<file path="config.mk">
export PLATFORM = asap7
export DESIGN_NAME = seven_bit_add_sequencer
export DESIGN_NICKNAME = d
export VERILOG_FILES = /design/src/rtl/adder_seq_pkg.sv /design/src/rtl/full_adder.sv /design/src/rtl/pb_debounce.sv /design/src/rtl/seven_bit_add_sequencer.sv
export SDC_FILE = /design/constraint.sdc
export NUM_CORES = 1
export LEC_CHECK = 0
export BUFFER_PORTS_ARGS = -buffer_cell BUFx2_ASAP7_75t_R
export CORE_UTILIZATION = 30
export CORNER = BC
export CTS_CLUSTER_DIAMETER = 5
export CTS_CLUSTER_SIZE = 12
export DETAILED_ROUTE_END_ITERATION = 12
export GPL_TIMING_DRIVEN = 0
export PLACE_DENSITY_LB_ADDON = 0.05
export SLEW_MARGIN = 15
export SYNTH_ARGS = -nofsm -noshare
export SYNTH_HDL_FRONTEND = slang
export SYNTH_SLANG_ARGS = --single-unit
export TNS_END_PERCENT = 10
</file>
<file path="constraint.sdc">
# times in ps, capacitances in fF
create_clock -name clk -period 220 [get_ports clk]
set_input_delay 55 -clock clk [delete_from_list [all_inputs] [get_ports clk]]
set_output_delay 55 -clock clk [all_outputs]
set_load 2 [all_outputs]
</file>
<file path="src/rtl/adder_seq_pkg.sv">
// Shared definitions for the seven-bit serial add sequencer: state codes and
// the adder width.
package adder_seq_pkg;

    typedef enum logic [2:0] {
        ST_LA0  = 3'd0,
        ST_LA1  = 3'd1,
        ST_LB0  = 3'd2,
        ST_LB1  = 3'd3,
        ST_ADD  = 3'd4,
        ST_SHOW = 3'd5
    } state_t;

    localparam int unsigned ADD_BITS = 7;
    localparam logic [2:0]  LAST_BIT = 3'(ADD_BITS - 1);

endpackage

</file>
<file path="src/rtl/full_adder.sv">
// One-bit full adder used by the bit-serial add datapath.
module full_adder (
    input  logic a,
    input  logic b,
    input  logic cin,
    output logic s,
    output logic cout
);

    assign s    = a ^ b ^ cin;
    assign cout = (a & b) | (a & cin) | (b & cin);

endmodule

</file>
<file path="src/rtl/pb_debounce.sv">
// Pushbutton conditioning: two-flop synchronizer, consecutive-sample debounce
// and a registered one-cycle pulse on each debounced rising edge.
module pb_debounce #(
    parameter int DB_CYCLES = 4
) (
    input  logic clk,
    input  logic rst,
    input  logic pb,
    output logic press
);

    localparam int CW = (DB_CYCLES > 1) ? $clog2(DB_CYCLES) : 1;
    localparam logic [CW-1:0] CNT_MAX = CW'(DB_CYCLES - 1);

    logic          sync1_r;
    logic          sync2_r;
    logic          level_r;
    logic          press_r;
    logic [CW-1:0] cnt_r;

    // Synchronize, count samples that disagree with the accepted level, and
    // flag the cycle in which a new high level is accepted.
    always_ff @(posedge clk) begin
        if (rst) begin
            sync1_r <= 1'b0;
            sync2_r <= 1'b0;
            level_r <= 1'b0;
            press_r <= 1'b0;
            cnt_r   <= '0;
        end else begin
            sync1_r <= pb;
            sync2_r <= sync1_r;
            press_r <= 1'b0;
            if (sync2_r == level_r) begin
                cnt_r <= '0;
            end else if (cnt_r == CNT_MAX) begin
                level_r <= sync2_r;
                press_r <= sync2_r;
                cnt_r   <= '0;
            end else begin
                cnt_r <= cnt_r + CW'(1);
            end
        end
    end

    assign press = press_r;

endmodule

</file>
<file path="src/rtl/seven_bit_add_sequencer.sv">
// Loads two 7-bit operands nibble-by-nibble on debounced button presses, adds
// them bit-serially through one full adder, and shows the registered result.
module seven_bit_add_sequencer
    import adder_seq_pkg::*;
#(
    parameter int DB_CYCLES = 4
) (
    input  logic       clk,
    input  logic       rst,
    input  logic       pb,
    input  logic [3:0] sw,
    output logic [6:0] z,
    output logic       carry,
    output logic [2:0] phase,
    output logic       busy,
    output logic       done
);

    state_t     state_r;
    state_t     state_s;
    logic       press_s;
    logic [6:0] a_r;
    logic [6:0] b_r;
    logic [6:0] z_r;
    logic       carry_r;
    logic       c_r;
    logic [2:0] idx_r;
    logic       fa_sum_s;
    logic       fa_cout_s;

    pb_debounce #(.DB_CYCLES(DB_CYCLES)) u_debounce (
        .clk   (clk),
        .rst   (rst),
        .pb    (pb),
        .press (press_s)
    );

    full_adder u_fa (
        .a    (a_r[idx_r]),
        .b    (b_r[idx_r]),
        .cin  (c_r),
        .s    (fa_sum_s),
        .cout (fa_cout_s)
    );

    // Next-state decode; ADD ignores presses, unused codes fall back to LA0.
    always_comb begin
        state_s = ST_LA0;
        case (state_r)
            ST_LA0:  if (press_s) state_s = ST_LA1;  else state_s = ST_LA0;
            ST_LA1:  if (press_s) state_s = ST_LB0;  else state_s = ST_LA1;
            ST_LB0:  if (press_s) state_s = ST_LB1;  else state_s = ST_LB0;
            ST_LB1:  if (press_s) state_s = ST_ADD;  else state_s = ST_LB1;
            ST_ADD:  if (idx_r == LAST_BIT) state_s = ST_SHOW; else state_s = ST_ADD;
            ST_SHOW: if (press_s) state_s = ST_LA0;  else state_s = ST_SHOW;
            default: state_s = ST_LA0;
        endcase
    end

    // State register.
    always_ff @(posedge clk) begin
        if (rst) begin
            state_r <= ST_LA0;
        end else begin
            state_r <= state_s;
        end
    end

    // Operand loading and the serial add; the result is cleared on ADD entry.
    always_ff @(posedge clk) begin
        if (rst) begin
            a_r     <= 7'd0;
            b_r     <= 7'd0;
            z_r     <= 7'd0;
            carry_r <= 1'b0;
            c_r     <= 1'b0;
            idx_r   <= 3'd0;
        end else begin
            case (state_r)
                ST_LA0: if (press_s) a_r[3:0] <= sw;
                ST_LA1: if (press_s) a_r[6:4] <= sw[2:0];
                ST_LB0: if (press_s) b_r[3:0] <= sw;
                ST_LB1: begin
                    if (press_s) begin
                        b_r[6:4] <= sw[2:0];
                        idx_r    <= 3'd0;
                        c_r      <= 1'b0;
                        z_r      <= 7'd0;
                        carry_r  <= 1'b0;
                    end
                end
                ST_ADD: begin
                    z_r[idx_r] <= fa_sum_s;
                    c_r        <= fa_cout_s;
                    idx_r      <= idx_r + 3'd1;
                    if (idx_r == LAST_BIT) carry_r <= fa_cout_s;
                end
                default: begin
                end
            endcase
        end
    end

    assign z     = z_r;
    assign carry = carry_r;
    assign phase = state_r;
    assign busy  = (state_r == ST_ADD);
    assign done  = (state_r == ST_SHOW);

endmodule
</file>
==> results of run 1 <==
-- cells in the mapped netlist (all sizes together) --
| master | count | share of area (%) |
|---|---|---|
| AOI21 | 2 | 0.85 |
| OA21 | 9 | 3.3 |
| NOR2 | 7 | 2.2 |
| XNOR2 | 1 | 0.58 |
| OA211 | 25 | 11 |
| OAI21 | 3 | 1.3 |
| AND2 | 9 | 2.9 |
| OR3 | 13 | 4.5 |
| AO221 | 1 | 0.53 |
| NAND2 | 17 | 5.4 |
| BUF | 13 | 4.3 |
| INV | 29 | 4.7 |
| AND3 | 9 | 2.9 |
| AND5 | 1 | 0.42 |
| AO32 | 2 | 0.85 |
| AO21 | 2 | 0.63 |
| DFFHQN | 35 | 37 |
| XOR2 | 2 | 1.2 |
| OR5 | 1 | 0.42 |
| AND4 | 12 | 4.4 |
| OR2 | 2 | 0.63 |
| AOI211 | 5 | 3.2 |
| AO211 | 5 | 4.2 |
| OR4 | 8 | 3.0 |
-- final cells by class --
| cell class | instances | area share (%) |
|---|---|---|
| repair buffers | 21 | 4.99 |
| inverters | 29 | 4.04 |
| plain buffers | 13 | 3.73 |
| flip-flops and latches | 35 | 31.6 |
| clock buffers | 8 | 3.19 |
| multi-input cells | 136 | 46.2 |
| well taps | 70 | 6.29 |
-- cells in the final DEF (no fill, tap or decap), drive strengths merged, types with 9 or more instances in the layout --
| cell | Yosys | final |
|---|---|---|
| AND2 | 9 | 9 |
| OA211 | 25 | 25 |
| AND3 | 9 | 9 |
| AND4 | 12 | 12 |
| BUF | 13 | 42 |
| OA21 | 9 | 9 |
| DFFHQN | 35 | 35 |
| NAND2 | 17 | 17 |
| INV | 29 | 29 |
| OR3 | 13 | 13 |
-- cells by family (layout without fill, tap and decap cells) --
logic type | count (synthesis) | in the layout | share of synthesized area (%)
simple gates | 79 | 79 | 26.8
compound gates | 54 | 54 | 25.4
buf+inv | 42 | 71 | 8.99
flops | 35 | 35 | 37.0
xor+xnor | 3 | 3 | 1.75
-- worst min path at each step --
stage / from / end / slack, ps / cells after the start
3_3_place_gp: u_debounce.sync1_r$_SDFF_PP0_ / u_debounce.sync2_r$_SDFF_PP0_ / 33 / 1
5_1_grt: pb / u_debounce.sync1_r$_SDFF_PP0_ / 21 / 2
3_5_place_dp: u_debounce.sync1_r$_SDFF_PP0_ / u_debounce.sync2_r$_SDFF_PP0_ / 33 / 1
2_1_floorplan: u_debounce.sync1_r$_SDFF_PP0_ / u_debounce.sync2_r$_SDFF_PP0_ / 33 / 1
4_1_cts: pb / u_debounce.sync1_r$_SDFF_PP0_ / 23 / 2
6_report: pb / u_debounce.sync1_r$_SDFF_PP0_ / 24 / 2
-- registers in the layout, summed over array words and instances, names as in the netlist --
signal / cells
u_debounce.cnt_r: 2
a_r: 7
c_r: 1
z: 7
u_debounce.press: 1
u_debounce.sync2_r: 1
carry: 1
u_debounce.sync1_r: 1
b_r: 7
u_debounce.level_r: 1
phase: 3
idx_r: 3
-- metrics by stage --
step / std cells / setup slack [ps] / TNS, ps / util, % / instance area, um^2
after floorplan: 213 / 12.0 / 0 / - / 27.6
after global placement: 302 / -6.06 / -37.5 / 34.3 / 31.0
after detailed placement: 302 / -4.78 / -30.2 / 34.3 / 31.0
after CTS: 312 / 1.66 / 0 / 35.8 / 32.3
after global routing: 312 / 0.131 / 0 / 35.9 / 32.4
final: 312 / 7.61 / 0 / 35.9 / 32.4
-- worst max-delay path, delay by kind of cell (launching register included) --
family / cells / cell delay [ps]
flip-flops: 1 / 56
buffers and inverters: 3 / 50
AND/OR/NAND/NOR: 2 / 35
AO/OA/AOI/OAI: 3 / 60
-- power by group through the flow --
stage	Clock [mW]	Combinational, mW	Sequential, mW
2_1_floorplan	0	0.00687	0.249
3_3_place_gp	0	0.0124	0.249
3_5_place_dp	0	0.0124	0.249
4_1_cts	0.208	0.0125	0.239
5_1_grt	0.216	0.0130	0.240
6_report	0.205	0.0122	0.239
-- what timing repair did --
action                     4_1_cts  5_1_grt
cloned                           0        0
pin swaps                        0        1
setup buffers                    2        0
setup endpoints to repair        8        2
resized for setup                4        3
-- per-layer routing --
metal / GRT usage [%] / routed length [um] / up-vias
M1: - / - / 815
M2: 12.8 / 263 / 1103
M3: 9.87 / 259 / 75
M4: 1.87 / 34 / 11
M5: 1.32 / 11 / 0
M6: 0 / 0 / 0
M7: 0 / 0 / -
==> flow_summary_export.csv, run 1 <==
group,metric,value,unit
power,p_total,0.457,mW
worst_hold_path,hold_class,"primary input to flip-flop",
critical_path,critPathMaxFanout,10,
cts,cts_hold_buf,0,
detailed_routing,vias_per_cell,6.42,
layout,nets,248,
power,comb_power_share,2.7,%
detailed_routing,num_vias,2004,
power,power_frac_seq,52.4,%
detailed_routing,ant_nets,0,
synth,seq_area_frac_synth,37.0,%
status,status,"completed",
layout,antenna_cells,0,
floorplanning,design.die.area,134,um^2
critical_path,cp.required,253,ps
timing,whs,23.9,ps
layout,multi_input_area,15.0,um^2
critical_path,cp.arrival,245,ps
floorplanning,core,90.3,um^2
critical_path,slowest_stage,"DFFHQNx2",
timing,worstMarginPinSlew,48.1,ps
critical_path,worstSetupEndpointType,"flip-flop",
layout,n_fill_cell,458,
power,power_switching,0.101,mW
cts,cts_tree,"built",
floorplanning,die_h,11.6,um
timing,final-hold-violation-count,0,
detailed_routing,drc_errors,0,
global_route,grt_pass1_vias,1775,
power,p_sw_share,22.0,%
critical_path,startpoint,"idx_r[1]$_SDFFE_PP0P_",
power,leakagePower,22.2,nW
synth,avgSynthCellArea,0.129,um^2
power,ir_worst_vdd,0.00283,V
synth,synth_warnings,1,
detailed_routing,drtIter0Drc,41,
critical_path,cpPeakStageDelay,56,ps
critical_path,r2r-start,"idx_r[1]$_SDFFE_PP0P_",
timing,fin_skew,2.93,ps
synth,synthDistinctLibCells,29,
global_route,grt_use_total,5.28,%
critical_path,crit_chain,"INVx2, BUFx6f, AO211x2, AO221x1, OA21x2, BUFx3, AND4x1, OR3x2",
critical_path,cp-endpoint,"z[3]$_SDFFE_PP0P_",
cts,cts_max_level,2,
cts,numCtsBuffers,5,
floorplanning,start_util,30.5,%
synth,synth_seq_cells,35,
detailed_routing,first_pass_iters,3,
global_route,grt_pass1_wl,907,um
placement,io_buffer_count,19,
critical_path,r2r_cells,8,
timing,rsz0062_at_grt,"no",
timing,relSlewSlack,85.0,%
power,internal_power,0.356,mW
cts,cts_sinks,35,
power,p_clk_share,44.9,%
layout,drive_above_1_share,45.0,%
timing,period_needed,212,ps
cts,cts.reportedPaths.clkPinSlew,28,ps
global_route,grt_max_degree,12,
critical_path,r2r_end,"z[3]$_SDFFE_PP0P_",
synth,syn_area,27.6,um^2
cts,clk_latency,39,ps
timing,max_freq,4710,MHz
synth,syn_nets,220,
critical_path,cp-start-kind,"flip-flop",
floorplanning,fp.dieW,11.6,um
detailed_routing,routed_wl,568,um
layout,seq_area,10.2,um^2
floorplanning,num_rows,35,
floorplanning,pin_count,20,
flow_run,maxCapViolCount,0,
timing,slew_violations,0,
timing,setup_viol,0,
layout,areaGrowthSynthToFinish,17.7,%
cts,cts_buffer_depth,2,
placement,dp_hpwl,416,um
cts,root_buffer,"BUFx2",
critical_path,path_class,"flip-flop to flip-flop",
power,powerDensity,14100,nW/um^2
synth,synth_cells,213,
placement,place_congestion,0.550,
global_route,grt.overflow.total,0,
detailed_routing,wire_per_inst,1.82,um
critical_path,r2r_slack,8,ps
timing,min_period_over_period,96.5,%
Power figures use the tool's default switching activity.
==> run 2: changes to the inputs <==
--- a/config.mk
+++ b/config.mk
@@ -12,9 +12,11 @@
 export CTS_CLUSTER_SIZE = 12
 export DETAILED_ROUTE_END_ITERATION = 12
 export GPL_TIMING_DRIVEN = 0
-export PLACE_DENSITY_LB_ADDON = 0.05
+export PLACE_DENSITY = 0.47
 export SLEW_MARGIN = 15
 export SYNTH_ARGS = -nofsm -noshare
 export SYNTH_HDL_FRONTEND = slang
+export SYNTH_HIERARCHICAL = 1
+export SYNTH_MINIMUM_KEEP_SIZE = 0
 export SYNTH_SLANG_ARGS = --single-unit
 export TNS_END_PERCENT = 10
==> run 2 against run 1 <==
  * The flow now finishes with violations (negative setup slack)
  * Combinational power shrank 9%
  * Final cell count fell by 4.5%
  * Synthesized cell count fell by 6.6%
  * Sequential power barely moved
  * Utilization up 1.4 points
  * Sequential share of layout area increased by 2.0 points
  * Maximum frequency is 19% lower
  * Non-clock buffer count grew 3
  * Clock skew is 0.18 ps higher
  * Die area fell by 6.3%
  * Final area down 5.8%
  * Critical path type unchanged
  * Largest cell class unchanged
  * Highest routed layer unchanged
==> flow_summary_export.csv, run 2 <==
group,metric,value,unit
detailed_routing,drtIter0Drc,25,
timing,final-hold-violation-count,0,
global_route,grt_pass1_vias,1659,
critical_path,path_common_cell,"AO21x1",
layout,final_cell_mix,"33 x DFFHQNx1, 32 x BUFx2, 25 x INVx1, 23 x OA211x2, 19 x NAND2x1",
timing,fin_skew,3.11,ps
power,ir_worst_vdd,0.00258,V
power,powerDensity,13300,nW/um^2
layout,areaGrowthSynthToFinish,19.9,%
timing,max_freq,3830,MHz
detailed_routing,m3_length,244,um
detailed_routing,routed_wl,523,um
global_route,grt_pass1_wl,824,um
floorplanning,start_util,31.1,%
critical_path,r2r_cells,10,
timing,period_needed,261,ps
floorplanning,fp.dieW,11.2,um
synth,syn_area,25.5,um^2
cts,cts_sinks,35,
floorplanning,design.die.area,126,um^2
detailed_routing,first_pass_iters,3,
synth,synth_most_common_cell,"DFFHQNx1",
timing,setup_viol,8,
critical_path,cp-start-kind,"flip-flop",
layout,layout_commonest_cell,"DFFHQNx1",
synth,yosysTopAreaCellShare,40.1,%
detailed_routing,vias_per_cell,6.05,
critical_path,worstSetupEndpointType,"flip-flop",
cts,cts_buffer_depth,2,
detailed_routing,num_vias,1802,
synth,synth-main-ff-cell,"DFFHQNx1",
floorplanning,num_rows,33,
synth,synth_seq_cells,35,
floorplanning,core,81.8,um^2
detailed_routing,m2Wirelength,237,um
critical_path,cpPeakStageDelay,51,ps
global_route,grt.busiest_layer,"M2",
timing,worstMarginPinSlew,59.3,ps
timing,relSlewSlack,81.5,%
global_route,use_m2,12.8,%
global_route,grt.overflow.total,0,
status,status,"finished, violations left",
worst_hold_path,min_from,"rst",
critical_path,crit_chain,"BUFx6f, NAND2x1, OA211x2, OA21x2, AO21x1, FAx1, INVx3, AND2x4, AND5x2, AO21x1",
global_route,grtUsagem4,2.07,%
global_route,grt_use_m3,9.88,%
floorplanning,die_h,11.2,um
status,violations,"negative setup slack",
critical_path,cp.required,251,ps
placement,io_buffer_count,19,
critical_path,critPathMaxFanout,8,
critical_path,cp.arrival,292,ps
timing,rsz0062_at_grt,"yes",
synth,avgSynthCellArea,0.128,um^2
power,p_total,0.405,mW
flow_run,maxCapViolCount,0,
cts,cts_max_level,2,
critical_path,path_class,"flip-flop to flip-flop",
timing,fin_setup_tns,-185,ps
detailed_routing,m4_wirelength,30,um
synth,syn_nets,207,
worst_hold_path,hold_class,"primary input to flip-flop",
critical_path,r2r_slack,-41,ps
worst_hold_path,whs_path_depth,2,
floorplanning,pin_count,20,
placement,dp_hpwl,375,um
cts,root_buffer,"BUFx2",
cts,cts.reportedPaths.clkPinSlew,25,ps
timing,slew_violations,0,
synth,synth_area_leaders,"DFFHQNx1 40%, OA211x2 11%, NAND2x1 6.5%",
synth,yosys.area.top_type,"DFFHQNx1",
worst_hold_path,holdPathEnd,"u_debounce/sync2_r$_SDFF_PP0_",
layout,antenna_cells,0,
cts,cts_tree,"built",
placement,place_congestion,0.531,
global_route,grt_use_total,5.37,%
global_route,grt_max_degree,11,
power,leakagePower,21.3,nW
critical_path,r2r-start,"idx_r[1]$_SDFFE_PP0P_",
synth,synthTopCellsByCount,"35 x DFFHQNx1, 26 x INVx1, 23 x OA211x2",
synth,synth_cells,199,
detailed_routing,drc_errors,0,
timing,min_period_over_period,119,%
synth,seq_area_frac_synth,40.1,%
cts,cts_hold_buf,0,
synth,synthDistinctLibCells,34,
layout,drive_above_1_share,42.2,%
layout,nets,239,
detailed_routing,wire_per_inst,1.76,um
synth,async_flop_share,0,%
detailed_routing,ant_nets,0,
cts,numCtsBuffers,5,
timing,setup_ws,-41.0,ps
critical_path,r2r_end,"z[1]$_SDFFE_PP0P_",
synth,synth_warnings,34,
critical_path,slowest_stage,"DFFHQNx2",
cts,clk_latency,38,ps
-- run 2: cell count changes after synthesis, sizes merged, moves of 2 or more --
| cell | previous run | this run |
|---|---|---|
| AND2 | 9 | 7 |
| NAND2 | 17 | 20 |
| AND4 | 12 | 3 |
| AND5 | 1 | 3 |
| OA21 | 9 | 7 |
| AOI211 | 5 | 1 |
| OA211 | 25 | 23 |
| OR3 | 13 | 7 |
| AO21 | 2 | 13 |
| OR5 | 1 | 3 |
| AO211 | 5 | 0 |
| OR4 | 8 | 4 |
-- run 2: how the worst max path moves through the flow --
stage / endpoint / slack (ps) / cells after the start / startpoint
5_1_grt: z[1]$_SDFFE_PP0P_ / -50 / 10 / idx_r[1]$_SDFFE_PP0P_
3_3_place_gp: z[1]$_SDFFE_PP0P_ / -64 / 9 / idx_r[0]$_SDFFE_PP0P_
6_report: z[1]$_SDFFE_PP0P_ / -41 / 10 / idx_r[1]$_SDFFE_PP0P_
3_5_place_dp: z[1]$_SDFFE_PP0P_ / -61 / 9 / idx_r[0]$_SDFFE_PP0P_
2_1_floorplan: z[1]$_SDFFE_PP0P_ / -38 / 10 / idx_r[1]$_SDFFE_PP0P_
4_1_cts: z[1]$_SDFFE_PP0P_ / -41 / 10 / idx_r[1]$_SDFFE_PP0P_
-- run 2: stage by stage --
stage          instance area [um^2]  util, %  setup WS (ps)  cells  hold WS, ps
2_1_floorplan                  25.8        -          -37.6    199         32.4
3_3_place_gp                   29.1     35.6          -64.0    284         33.4
3_5_place_dp                   29.1     35.6          -61.1    284         33.1
4_1_cts                        30.5     37.2          -41.1    297         23.0
5_1_grt                        30.5     37.3          -49.8    298         22.2
6_report                       30.5     37.3          -41.0    298         23.2
-- run 2: cell type report --
cell class,instances,area [um^2]
plain buffers,12,1.22
well taps,66,1.92
clock buffers,8,0.744
repair buffers,25,1.91
multi-input cells,122,13.1
inverters,30,1.43
fillers,448,51.2
flip-flops and latches,35,10.2
-- run 2: power breakdown --
| part | internal [mW] | total (mW) | leakage [nW] | switching [mW] |
|---|---|---|---|---|
| clock network | 0.0727 | 0.155 | 0.533 | 0.0822 |
| logic | 0.00407 | 0.0111 | 14.9 | 0.00705 |
| registers | 0.239 | 0.239 | 5.86 | 0.000849 |
-- run 2: cells by family (layout without fill, tap and decap cells) --
family / after synthesis / in the layout / share of synthesized area [%]
AO/OA/AOI/OAI: 53 / 53 / 23.0
XOR/XNOR: 3 / 3 / 2.00
adder cells (fa/ha/maj): 1 / 1 / 0.801
buffers and inverters: 42 / 75 / 9.56
flip-flops: 35 / 35 / 40.1
AND/OR/NAND/NOR: 65 / 65 / 24.6
-- run 2: timing repair --
item                                    in CTS  in global routing
setup buffers                                5                  1
hold endpoints to repair                     0                  0
pin swaps                                    5                  1
endpoints found under the setup margin       9                  8
resized for setup                           10                  0
-- run 2: critical path, delay by kind of cell (launching register included) --
kind            cells  cell delay (ps)
compound gates      4               72
flops               1               51
fa+ha+maj           1               47
simple gates        3               45
buf+inv             2               35
-- run 2: layer usage --
| layer | up-vias | share of wire (%) |
|---|---|---|
| M7 | - | 0 |
| M6 | 0 | 0 |
| M5 | 0 | 2.1 |
| M4 | 14 | 5.7 |
| M3 | 58 | 47 |
| M2 | 988 | 45 |
| M1 | 742 | - |
==> run 3: changes to the inputs <==
--- a/config.mk
+++ b/config.mk
@@ -13,6 +13,7 @@
 export DETAILED_ROUTE_END_ITERATION = 12
 export GPL_TIMING_DRIVEN = 0
 export PLACE_DENSITY = 0.47
+export REMOVE_ABC_BUFFERS = 1
 export SLEW_MARGIN = 15
 export SYNTH_ARGS = -nofsm -noshare
 export SYNTH_HDL_FRONTEND = slang
==> run 3 against run 2 <==
  * The flow still finishes with violations (negative setup slack)
  * Die area stayed put
  * First-iteration DRC count up 44%
  * Largest cell class unchanged
  * Utilization fell by 0.80 points
  * Critical path type unchanged
  * Global-route usage decreased by 0.33 points
==> flow_summary_export.csv, run 3 (synthesis gave the netlist of run 2 again) <==
group,metric,value,unit
critical_path,worstSetupEndpointType,"flip-flop",
power,power_frac_seq,61.7,%
timing,slew_violations,0,
placement,io_buffer_count,19,
timing,setup_ws,-37.5,ps
critical_path,path_common_cell,"AO21x1",
cts,cts_max_level,2,
timing,whs,26.0,ps
timing,fin_setup_tns,-163,ps
flow_run,maxCapViolCount,0,
status,violations,"negative setup slack",
power,p_sw_share,22.8,%
layout,antenna_cells,0,
detailed_routing,num_vias,1772,
power,p_clk_share,35.9,%
critical_path,slowest_stage,"DFFHQNx2",
global_route,grt.overflow.total,0,
layout,final_cell_area,29.9,um^2
detailed_routing,drtIter0Drc,36,
timing,worstMarginPinSlew,118,ps
layout,layout.cells.non_filler,290,
critical_path,critPathMaxFanout,11,
cts,cts.reportedPaths.clkPinSlew,24,ps
layout,areaGrowthSynthToFinish,17.3,%
cts,numCtsBuffers,5,
floorplanning,start_util,31.1,%
critical_path,crit_cells,10,
critical_path,path_class,"flip-flop to flip-flop",
placement,dp.cells,272,
detailed_routing,vias_per_cell,6.11,
critical_path,r2r_cells,10,
layout,nets,231,
cts,cts_sinks,35,
timing,setup_viol,8,
placement,placedInstanceArea,27.7,um^2
floorplanning,pin_count,20,
detailed_routing,ant_nets,0,
placement,dp_hpwl,328,um
power,power_switching,0.0884,mW
power,comb_power_share,2.5,%
timing,period_needed,257,ps
detailed_routing,routed_wl,494,um
global_route,grt_pass1_vias,1683,
timing,fin_skew,2.92,ps
cts,clk_latency,38,ps
layout,layout_commonest_cell,"DFFHQNx1",
critical_path,cp_top_family,"compound AO/OA/AOI/OAI gates",
detailed_routing,first_pass_iters,4,
cts,cts_tree,"built",
critical_path,cpPeakStageDelay,50,ps
detailed_routing,wire_per_inst,1.70,um
layout,drive_above_1_share,40.6,%
layout,final_cell_mix,"31 x DFFHQNx1, 25 x INVx1, 25 x BUFx2, 23 x OA211x2, 19 x NAND2x1",
global_route,grt_pass1_wl,797,um
critical_path,cp_num_buf_inv,3,
timing,relSlewSlack,63.3,%
power,powerDensity,13000,nW/um^2
power,internal_power,0.300,mW
power,leakagePower,20.2,nW
critical_path,crit_chain,"BUFx3, BUFx4f, AO21x1, AO21x1, AO21x1, FAx1, INVx3, AND2x4, AND5x2, AO21x1",
status,status,"finished, violations left",
cts,root_buffer,"BUFx2",
layout,n_fill_cell,429,
floorplanning,die_h,11.2,um
floorplanning,fp.dieW,11.2,um
timing,final-hold-violation-count,0,
global_route,grt_use_total,5.05,%
worst_hold_path,hold_class,"primary input to flip-flop",
cts,cts_buffer_depth,2,
critical_path,cp.required,253,ps
worst_hold_path,whs_path_depth,2,
timing,min_period_over_period,117,%
detailed_routing,drc_errors,0,
critical_path,cp-start-kind,"flip-flop",
placement,place_congestion,0.527,
timing,rsz0062_at_grt,"yes",
timing,max_freq,3880,MHz
critical_path,cp.arrival,291,ps
global_route,grt_max_degree,26,
cts,cts_hold_buf,0,
floorplanning,core,81.8,um^2
floorplanning,num_rows,33,
floorplanning,design.die.area,126,um^2
power,ir_worst_vdd,0.00257,V
-- run 3: changes by cell type in the layout (fill, tap and decap cells not counted), moves of 2 or more --
| cell | previous run | this run |
|---|---|---|
| DFFHQNx1 | 33 | 31 |
| BUFx4f | 1 | 3 |
| DFFHQNx2 | 2 | 4 |
| BUFx2 | 32 | 25 |
-- run 3: per-stage QoR --
stage / power, mW / utilization (%) / setup slack [ps]
5_1_grt: 0.400 / 36.5 / -43.6
6_report: 0.388 / 36.5 / -37.5
3_5_place_dp: 0.259 / 33.9 / -98.9
3_3_place_gp: 0.259 / 33.9 / -98.9
4_1_cts: 0.392 / 36.1 / -38.8
2_1_floorplan: 0.253 / - / -66.3
-- run 3: final cells by class --
| class | instances | area, um^2 | area share (%) |
|---|---|---|---|
| multi-input cells | 122 | 13.1 | 43.9 |
| flip-flops and latches | 35 | 10.3 | 34.3 |
| repair buffers | 29 | 2.46 | 8.24 |
| well taps | 66 | 1.92 | 6.44 |
| inverters | 30 | 1.44 | 4.83 |
| clock buffers | 8 | 0.671 | 2.24 |
-- run 3: power by group through the flow --
stage	clock network [mW]	logic (mW)	registers (mW)
after global routing	0.150	0.0104	0.240
after detailed placement	0	0.00975	0.249
after floorplan	0	0.00377	0.249
final	0.139	0.00963	0.239
after CTS	0.143	0.00984	0.239
after global placement	0	0.00976	0.249
-- run 3: worst paths after layout --
path,slack [ps],to,start
hold / removal,26,u_debounce/sync1_r$_SDFF_PP0_,pb
setup reg to reg,-37,z[1]$_SDFFE_PP0P_,idx_r[1]$_SDFFE_PP0P_
setup / recovery,-37,z[1]$_SDFFE_PP0P_,idx_r[1]$_SDFFE_PP0P_
hold reg to reg,34,u_debounce/sync2_r$_SDFF_PP0_,u_debounce/sync1_r$_SDFF_PP0_
-- run 3: repair_timing --
action,4_1_cts,5_1_grt
cloned,0,1
hold endpoints to repair,0,0
gates resized for setup,8,3
pin swaps,7,6
endpoints found under the setup margin,11,11
setup buffers,7,2
-- run 3: per-layer routing --
layer,vias to the layer above,routed length [um],share of wire [%],global-route usage [%]
M1,727,-,-,-
M2,966,222,45,12.0
M3,69,228,46,9.43
M4,10,31,6.3,1.55
M5,0,12,2.4,1.71
M6,0,0,0,0
M7,-,0,0,0
